--- config.mk ---
export PLATFORM = asap7
export DESIGN_NAME = vec_dispatch_queue
export DESIGN_NICKNAME = d
export VERILOG_FILES = /design/src/rtl/vec_dispatch_queue_pkg.sv /design/src/rtl/vec_fifo.sv /design/src/rtl/vec_dispatch_queue.sv
export SDC_FILE = /design/constraint.sdc
export NUM_CORES = 1
export LEC_CHECK = 0
export ABC_AREA = 1
export BUFFER_PORTS_ARGS = -buffer_cell BUFx2_ASAP7_75t_R
export CAP_MARGIN = 40
export CORE_MARGIN = 1
export CORE_UTILIZATION = 40
export CORNER = BC
export DETAILED_ROUTE_END_ITERATION = 12
export PLACE_DENSITY = 0.67
export SLEW_MARGIN = 20
export SYNTH_ARGS = -nofsm -noshare
export SYNTH_HDL_FRONTEND = slang
export SYNTH_SLANG_ARGS = --single-unit
--- constraint.sdc ---
# times in ps, capacitances in fF
create_clock -name clk -period 200 [get_ports clk]
set_input_delay 50 -clock clk [delete_from_list [all_inputs] [get_ports clk]]
set_output_delay 50 -clock clk [all_outputs]
set_load 2 [all_outputs]
--- src/rtl/vec_dispatch_queue_pkg.sv ---
// Shared vector-dispatch constants: opcode/funct3 encodings, default
// scalar width, FSM state type and classification helpers.
package vec_dispatch_queue_pkg;

    localparam int VEC_XLEN = 32;

    localparam logic [6:0] V_ARITH = 7'h57;
    localparam logic [6:0] V_LOAD  = 7'h07;
    localparam logic [6:0] V_STORE = 7'h27;
    localparam logic [2:0] CONF    = 3'b111;

    typedef enum logic {
        RUN   = 1'b0,
        FENCE = 1'b1
    } dispatch_state_e;

    // True for any opcode handled by the vector unit.
    function automatic logic is_vec_opcode(input logic [6:0] opcode);
        return (opcode == V_ARITH) || (opcode == V_LOAD) || (opcode == V_STORE);
    endfunction

    // vsetvli/vsetivli/vsetvl share the arithmetic opcode with funct3 = 111.
    function automatic logic is_conf_inst(input logic [6:0] opcode, input logic [2:0] funct3);
        return (opcode == V_ARITH) && (funct3 == CONF);
    endfunction

endpackage

--- src/rtl/vec_fifo.sv ---
// First-word-fall-through circular FIFO with synchronous flush.
// The head entry is always visible on rd_data; it is valid while !empty.
module vec_fifo #(
    parameter int WIDTH = 96,
    parameter int DEPTH = 4,
    parameter int AW    = $clog2(DEPTH)
) (
    input  logic             clk,
    input  logic             reset,
    input  logic             flush,
    input  logic             push,
    input  logic [WIDTH-1:0] wr_data,
    input  logic             pop,
    output logic [WIDTH-1:0] rd_data,
    output logic             full,
    output logic             empty
);

    logic [WIDTH-1:0] mem [DEPTH];
    logic [AW-1:0]    wr_ptr;
    logic [AW-1:0]    rd_ptr;
    logic [AW:0]      count;

    // Pointer and occupancy bookkeeping; flush overrides push and pop.
    // NOTE: state registers use non-blocking (<=) so every flop samples pre-edge values.
    always_ff @(posedge clk or negedge reset) begin
        if (!reset) begin
            wr_ptr <= '0;
            rd_ptr <= '0;
            count  <= '0;
        end else if (flush) begin
            wr_ptr <= '0;
            rd_ptr <= '0;
            count  <= '0;
        end else begin
            if (push) wr_ptr <= wr_ptr + 1'b1;
            if (pop)  rd_ptr <= rd_ptr + 1'b1;
            case ({push, pop})
                2'b10:   count <= count + 1'b1;
                2'b01:   count <= count - 1'b1;
                default: count <= count;
            endcase
        end
    end

    // Entry storage write port.
    // NOTE: storage has no reset; contents are don't-care until written and gated by count.
    always_ff @(posedge clk) begin
        if (push && !flush) mem[wr_ptr] <= wr_data;
    end

    assign rd_data = mem[rd_ptr];
    assign full    = (count == (AW+1)'(DEPTH));
    assign empty   = (count == '0);

endmodule

--- src/rtl/vec_dispatch_queue.sv ---
// Scalar-side issue buffer: classifies offered instructions, queues vector
// ones with their operands for vec_decode, and fences on vector config
// instructions until the CSR unit returns vl, which is written back to rd.
module vec_dispatch_queue
    import vec_dispatch_queue_pkg::*;
#(
    parameter int XLEN  = VEC_XLEN,
    parameter int DEPTH = 4
) (
    input  logic            clk,
    input  logic            reset,
    input  logic            flush,
    input  logic            inst_valid,
    input  logic [XLEN-1:0] inst_in,
    input  logic [XLEN-1:0] rs1_in,
    input  logic [XLEN-1:0] rs2_in,
    output logic            inst_ready,
    output logic            is_vec,
    output logic            vec_valid,
    output logic [XLEN-1:0] vec_inst,
    output logic [XLEN-1:0] vec_rs1_data,
    output logic [XLEN-1:0] vec_rs2_data,
    input  logic            vec_ready,
    input  logic            vl_valid,
    input  logic [XLEN-1:0] vl_in,
    output logic            rd_wr_en,
    output logic [4:0]      rd_addr,
    output logic [XLEN-1:0] rd_data,
    output logic            busy
);

    dispatch_state_e state_q, state_d;
    logic            full;
    logic            empty;
    logic            is_conf;
    logic            push;
    logic            pop;
    logic            conf_push;
    logic [3*XLEN-1:0] head;

    assign is_vec     = is_vec_opcode(inst_in[6:0]);
    assign is_conf    = is_conf_inst(inst_in[6:0], inst_in[14:12]);
    assign inst_ready = (state_q == RUN) && !full;
    assign push       = inst_valid && inst_ready && is_vec && !flush;
    assign pop        = vec_valid && vec_ready && !flush;
    assign conf_push  = push && is_conf;

    vec_fifo #(
        .WIDTH (3*XLEN),
        .DEPTH (DEPTH)
    ) u_fifo (
        .clk     (clk),
        .reset   (reset),
        .flush   (flush),
        .push    (push),
        .wr_data ({inst_in, rs1_in, rs2_in}),
        .pop     (pop),
        .rd_data (head),
        .full    (full),
        .empty   (empty)
    );

    assign vec_valid    = !empty;
    assign vec_inst     = head[3*XLEN-1:2*XLEN];
    assign vec_rs1_data = head[2*XLEN-1:XLEN];
    assign vec_rs2_data = head[XLEN-1:0];
    assign busy         = vec_valid || (state_q == FENCE);

    // Dispatch state register.
    always_ff @(posedge clk or negedge reset) begin
        if (!reset) state_q <= RUN;
        else        state_q <= state_d;
    end

    // Next-state logic: fence on config enqueue, release on vl or flush.
    // NOTE: default assignment first so no path leaves state_d unassigned (no latch).
    always_comb begin
        state_d = state_q;
        case (state_q)
            RUN:     if (conf_push) state_d = FENCE;
            FENCE:   if (flush || vl_valid) state_d = RUN;
            default: state_d = RUN;
        endcase
    end

    // Capture the fence destination and emit the one-cycle vl writeback.
    always_ff @(posedge clk or negedge reset) begin
        if (!reset) begin
            rd_wr_en <= 1'b0;
            rd_addr  <= '0;
            rd_data  <= '0;
        end else begin
            rd_wr_en <= 1'b0;
            if (conf_push) rd_addr <= inst_in[11:7];
            if (!flush && (state_q == FENCE) && vl_valid && (rd_addr != 5'd0)) begin
                rd_wr_en <= 1'b1;
                rd_data  <= vl_in;
            end
        end
    end

endmodule

==> out/summary.txt, run 1 <==
Synth cell types - 26
CTS tree - built
reg2reg start - u_fifo.count[1]$_DFFE_PN0P_
wl on M2 - 2440 um
final WL - 6220 um
Site Rows - 97
Critical-path top delay cell - DFFASRHQNx1
IO Pins - 272
area added between synthesis and finish - 25.6%
first-pass GRT wire length - 9650 um
RSZ-0062 raised after global routing - true
GRT Overall Usage - 9.12%
crit-path cells - BUFx6f > BUFx12f > BUFx12f > AO21x1 > AO21x1 > NAND2x1 > BUFx3
crit path launch type - flop
Final nets - 2842
Mapped Cells - 2198
min-delay src - rs1_in[31]
Clock Latency Late Sink - 74 ps
DR WL/cell - 2.10 um
P_leak - 0.259 uW
max_cap viols - 0
adder-cell share of the synthesized area - 0%
worst min path class - input port to flop
Remaining DRCs - 0
crit-path max cell delay - 42 ps
status - complete, but fails checks
Ant. Diodes - 0
Crit path required time - 150 ps
Fmax achieved - 3410 MHz
pin count of the biggest net entering global routing - 41
post-route ant nets - 0
compound-cell area share of the yosys netlist - 27.0%
pwr dens - 25500 nW/um2
final worst setup slack - -93.4 ps
drt initial violations - 292
vias - 19900
Max IR drop VDD - 12.9 mV
fin crit period - 293 ps
Mean Syn Cell Area - 0.126 um2
grt total ovfl - 0
CP max FO - 36
M4 Routed Length - 444 um
Yosys warning count - 1
main combinational cell family by area after synthesis - compound AO/OA/AOI/OAI gates
H-tree depth - 1
crit path capture type - primary output
Slew Viols, Final - 0
critical path startpoint - u_fifo.rd_ptr[0]$_DFFE_PN0P_
Post-Route Utilization - 50.6%
Root Buffer - BUFx8
vias in the first global route - 19100
clk buf depth - 3
clock sink total - 430
# port buffers - 271
slew margin rel. - 72.9%
drt pass-1 iters - 4
area of the mapped netlist - 277 um2
Synth Register Bits - 430
Fillers - 3273
post-synthesis simple-gate area fraction - 17.9%
critical path arrival - 243 ps
hpwl dp - 4360 um
Core Region - 689 um2
Die Ht - 28.3 um
Die ar. - 803 um2
failing checks - setup timing
worst clock skew - 8.26 ps
Tcrit/Tclk final - 147%
Hold Vio Cnt, Final - 0
CTS buffer count - 24
Starting Density - 40.3%
routability-driven placement congestion ratio - 0.573
Pwr Total - 8870 uW
crit path kind - flop to primary output
XOR/XNOR share of the synthesized area - 0%
Die Width - 28.3 um
worst slew pin tran - 86.7 ps
M3 routed WL - 3120 um
flop2flop setup slack - -29 ps
final setup violation count - 488
vias per inst - 6.70
layout cell share with drive strength beyond 1 - 39.2%
clock transition at the registers of the reported paths - 17 ps
sequential share of the synthesized area - 46.7%
[registers in the layout, indices dropped and copies added, names as in the netlist]
name           cells
rd_addr            5
rd_data           32
state_q            1
u_fifo.count       3
u_fifo.wr_ptr      2
u_fifo.rd_ptr      2
u_fifo.mem       384
rd_wr_en           1
[cells in the final DEF (no fill, tap or decap), types with 2 or more instances in the layout]
cell type	instances
AND2x2	6
AND2x4	2
AND3x1	3
AO21x1	513
AOI21x1	4
BUFx12	3
BUFx12f	22
BUFx16f	22
BUFx2	380
BUFx24	3
BUFx3	110
BUFx4	3
BUFx4f	8
BUFx6f	75
BUFx8	3
CKINVDCx5p33	2
DFFASRHQNx1	46
DFFHQNx1	384
INVx1	241
INVx2	4
INVx3	4
INVx8	2
NAND2x1	288
NAND2x2	108
NAND3x1	4
NOR2x1	112
NOR2x2	30
OA21x2	276
OAI21x1	11
OR4x2	2
TIEHIx1	46
[power by group]
group	internal (uW)	total, uW	switching [uW]
Clock	1390	2590	1200
Sequential	3320	3420	95.7
Combinational	1510	2860	1340
[layout make-up]
cell class	instances	area [um2]	share of cell area, %
Inverter	248	11.2	3.20
Timing Repair Buffer	594	55.2	15.9
Sequential cell	430	129	37.2
Tap cell	243	7.09	2.03
Multi-Input combinational cell	1364	132	38.0
Clock buffer	35	9.65	2.77
Clock inverter	8	1.36	0.389
Tie cell	46	2.01	0.578
[stage by stage]
stage	instances	instance area [um2]	hold WS, ps	TNS [ps]	setup WS [ps]
finish	2968	348	4.16	-15914	-93.4
detailed placement	2746	319	33.3	-15422	-42.3
global placement	2746	319	33.3	-14987	-41.0
CTS	2958	346	0.0423	-16037	-95.1
floorplan	2243	291	32.4	-3340	-18.7
global route	2968	348	0.166	-19835	-105
[critical path, delay by kind of cell (launching register included)]
family          cells  cell delay (ps)
simple gates        1                9
compound gates      2               40
buf+inv             4               67
flops               1               42
[final timing paths]
| kind | endpoint | cells past startpoint |
|---|---|---|
| setup / recovery | vec_rs1_data[4] | 7 |
| hold / removal | u_fifo.mem[0][63]$_DFFE_PP_ | 3 |
| setup reg to reg | u_fifo.mem[3][48]$_DFFE_PP_ | 10 |
| hold reg to reg | u_fifo.mem[3][64]$_DFFE_PP_ | 1 |
| max in group asynchronous | rd_data[8]$_DFFE_PN0P_ | 4 |
| min in group asynchronous | rd_data[22]$_DFFE_PN0P_ | 4 |
[cells in the mapped netlist]
| master | n | share of area, % |
|---|---|---|
| AND2x2 | 8 | 0.25 |
| DFFHQNx1 | 384 | 40 |
| OAI21x1 | 11 | 0.46 |
| OR5x1 | 1 | 0.042 |
| BUFx4f | 3 | 0.13 |
| OR4x1 | 3 | 0.11 |
| INVx3 | 1 | 0.026 |
| TIEHIx1 | 1 | 0.016 |
| BUFx2 | 124 | 3.3 |
| NAND2x1 | 393 | 12 |
| NOR2x2 | 3 | 0.16 |
| BUFx6f | 1 | 0.053 |
| AND3x1 | 3 | 0.095 |
| BUFx3 | 24 | 0.76 |
| DFFASRHQNx1 | 46 | 6.3 |
| NAND3x1 | 4 | 0.23 |
| AO21x1 | 513 | 16 |
| NOR2x1 | 139 | 4.4 |
| OR2x2 | 1 | 0.032 |
| INVx1 | 247 | 3.9 |
| AND5x1 | 1 | 0.042 |
| BUFx12f | 3 | 0.28 |
| AOI21x1 | 4 | 0.17 |
| OA21x2 | 276 | 10 |
| NAND2x2 | 3 | 0.16 |
| OAI22x1 | 1 | 0.053 |
[cell families after synthesis]
logic type / Yosys count
buffers and inverters: 403
and+or+nand+nor: 559
DFF: 430
AOI/OAI and AO/OA: 805
other: 1
[per-layer routing]
layer,GRT usage [%],share of wire [%]
M5,1.78,3.4
M7,0,0
M6,0,0
M2,21.2,39
M3,19.5,50
M4,1.75,7.1
[repair_timing]
item	CTS	global route
cloned	6	4
resized for setup	89	51
setup buffers	4	3
hold buffers	159	3
pin swaps	15	44
endpoints found under the hold margin	335	9
setup endpoints to repair	502	522
Power figures use the tool's default switching activity.
==> inputs of run 2 (changes only) <==
--- a/config.mk
+++ b/config.mk
@@ -8,6 +8,7 @@
 export ABC_AREA = 1
 export BUFFER_PORTS_ARGS = -buffer_cell BUFx2_ASAP7_75t_R
 export CAP_MARGIN = 40
+export CORE_ASPECT_RATIO = 1.1
 export CORE_MARGIN = 1
 export CORE_UTILIZATION = 40
 export CORNER = BC
==> out/summary.txt, run 2 (synthesized netlist as in run 1, its figures left out) <==
NetSw - 2620 uW (-0.92%)
vias per inst - 6.77 (+1.1%)
RSZ-0062 raised after global routing - true
slew margin rel. - 84.8% (+12 points)
Starting Density - 40.6% (+0.32 points)
worst min path class - input port to flop
CTS buffer count - 23 (-4.2%)
Tcrit/Tclk final - 150% (+2.9 points)
M3 routed WL - 3050 um (-2.3%)
most common cell after layout, fill and taps aside - AO21x1
Site Rows - 101 (+4.1%)
final WL - 6180 um (-0.55%)
area added between synthesis and finish - 26.8%
worst path bufs/invs - 3 (-1)
post-route ant nets - 0 (unchanged)
Biggest register - u_fifo.mem
drt initial violations - 355 (+22%)
hpwl dp - 4440 um (+1.8%)
Die Width - 27.1 um (-4.3%)
P_leak - 0.267 uW (+3.2%)
Die Ht - 29.6 um (+4.5%)
# port buffers - 271 (unchanged)
wl on M2 - 2420 um (-0.66%)
Final nets - 2884 (+1.5%)
routability-driven placement congestion ratio - 0.555 (-3.1%)
layout cell share with drive strength beyond 1 - 40.8% (+1.6 points)
failing checks - setup timing
M4 Routed Length - 511 um (+15%)
drt pass-1 iters - 4 (unchanged)
status - complete, but fails checks
Critical-path top delay cell - DFFASRHQNx1
Largest register FFs - 384 (unchanged)
Clock Latency Late Sink - 71 ps (-3 ps)
Switching Fraction - 29.6% (-0.15 points)
Clk pwr share - 29.1% (about the same)
DR WL/cell - 2.08 um (-0.55%)
setup TNS - -21251 ps (-5337 ps)
GRT Overall Usage - 9.01% (-0.12 points)
IO Pins - 272 (unchanged)
worst clock skew - 6.09 ps (-2.17 ps)
clk buf depth - 3 (unchanged)
fin crit period - 299 ps (+5.71 ps)
clock sink total - 430 (unchanged)
worst slew pin tran - 48.5 ps (-38.2 ps)
Int Power - 6210 uW (-0.22%)
crit path launch type - flop
first-pass GRT wire length - 9600 um (-0.52%)
Post-Route Utilization - 51.5% (+0.90 points)
vias in the first global route - 19200 (+0.20%)
Slew Viols, Final - 0 (unchanged)
vias - 20100 (+1.1%)
pwr dens - 25100 nW/um2 (-1.4%)
Crit path required time - 150 ps (about the same)
final setup violation count - 489 (+0.20%)
Root Buffer - BUFx8
H-tree depth - 1 (unchanged)
Placed Area - 321 um2 (+0.71%)
most frequent cells in the layout - AO21x1 (513), BUFx2 (420), DFFHQNx1 (384)
final worst setup slack - -99.1 ps (-5.71 ps)
grt total ovfl - 0 (unchanged)
clock transition at the registers of the reported paths - 25 ps (+9 ps)
max_cap viols - 0 (unchanged)
crit path capture type - primary output
crit path kind - flop to primary output
pin count of the biggest net entering global routing - 26 (-37%)
CP max FO - 21 (-42%)
Max IR drop VDD - 9.28 mV (-28%)
Fmax achieved - 3340 MHz (-1.9%)
design area - 352 um2 (+0.98%)
largest registers - u_fifo.mem: 384 flops, rd_data: 32 flops, rd_addr: 5 flops
Hold Vio Cnt, Final - 0 (unchanged)
combinational cell fraction of total power - 32.1% (about the same)
Fillers - 3256 (-0.52%)
Pwr Total - 8830 uW (-0.43%)
critical path arrival - 249 ps (+6 ps)
crit-path cells - BUFx3 > BUFx6f > AO21x1 > AO21x1 > NAND2x1 > BUFx2
cell mode on critical path - AO21x1
Ant. Diodes - 0 (unchanged)
Die ar. - 803 um2 (about the same)
crit-path max cell delay - 53 ps (+11 ps)
Core Region - 683 um2 (-0.79%)
Remaining DRCs - 0 (unchanged)
Worst path top cell family by delay - buffers and inverters
CTS tree - built
sequential power share - 38.8% (+0.2 points)
## run 2: changes by cell type in the layout (fill, tap and decap cells not counted), sizes merged
cell     previous run  this run
BUF               629       671
CKINVDC             3         2
## run 2: metrics by stage
| stage | hold WS, ps | std cells | setup WS, ps |
|---|---|---|---|
| after detailed placement | 33.4 | 2732 | -45.0 |
| final | 3.10 | 2968 | -99.1 |
| after CTS | 0.257 | 2935 | -98.6 |
| after global routing | 0.360 | 2968 | -106 |
| after floorplan | 32.4 | 2243 | -18.7 |
| after global placement | 33.4 | 2732 | -44.6 |
## run 2: area by class of cell
cell class / instances / area [um2] / area share, %
Tap cell: 202 / 5.89 / 1.67
Multi-Input combinational cell: 1364 / 133 / 38.0
Clock inverter: 7 / 1.04 / 0.294
Tie cell: 46 / 2.01 / 0.572
Timing Repair Buffer: 637 / 59.1 / 16.8
Inverter: 248 / 11.1 / 3.15
Clock buffer: 34 / 9.70 / 2.76
Sequential cell: 430 / 129 / 36.8
## run 2: worst reg2reg max path: stages (launching register included)
cell and delay, ps:
DFFASRHQNx1 55, BUFx3 21, NAND3x1 14, NAND3x1 15, OR4x2 42, BUFx3 18
BUFx6f 15, BUFx6f 22, NAND2x1 19, OA21x2 16
## run 2: per-layer routing
layer / global-route usage (%) / part of all wire (%) / vias to the layer above
M1: - / - / 8086
M2: 21.2 / 39 / 10900
M3: 19.0 / 49 / 940
M4: 1.69 / 8.3 / 205
M5: 1.87 / 3.2 / 2
M6: 0 / 0.049 / 0
M7: 0 / 0 / -
## run 2: worst paths after layout
path / slack, ps / start / endpoint / cells past startpoint
min reg2reg: 34 / u_fifo.mem[1][64]$_DFFE_PP_ / u_fifo.mem[1][64]$_DFFE_PP_ / 1
min: 3 / rs2_in[16] / u_fifo.mem[2][16]$_DFFE_PP_ / 3
min in group asynchronous: 14 / reset / rd_data[27]$_DFFE_PN0P_ / 4
max: -99 / u_fifo.rd_ptr[0]$_DFFE_PN0P_ / vec_inst[12] / 6
max reg2reg: -46 / u_fifo.count[1]$_DFFE_PN0P_ / u_fifo.mem[0][18]$_DFFE_PP_ / 9
max in group asynchronous: 162 / reset / rd_addr[3]$_DFFE_PN0P_ / 4
## run 2: what timing repair did
| action | 4_1_cts | 5_1_grt |
|---|---|---|
| setup buffers | 3 | 24 |
| pin swaps | 4 | 11 |
| resized for setup | 28 | 54 |
| cloned | 2 | 9 |
| setup endpoints to repair | 479 | 496 |
| hold buffers | 157 | 0 |
| endpoints found under the hold margin | 315 | 0 |
## run 2: power by group through the flow
stage	Clock (uW)	Combinational, uW	Sequential [uW]
floorplan	0	1780	3520
global placement	0	2600	3530
detailed placement	0	2610	3540
CTS	2600	2770	3430
global route	2680	2960	3420
finish	2570	2830	3420
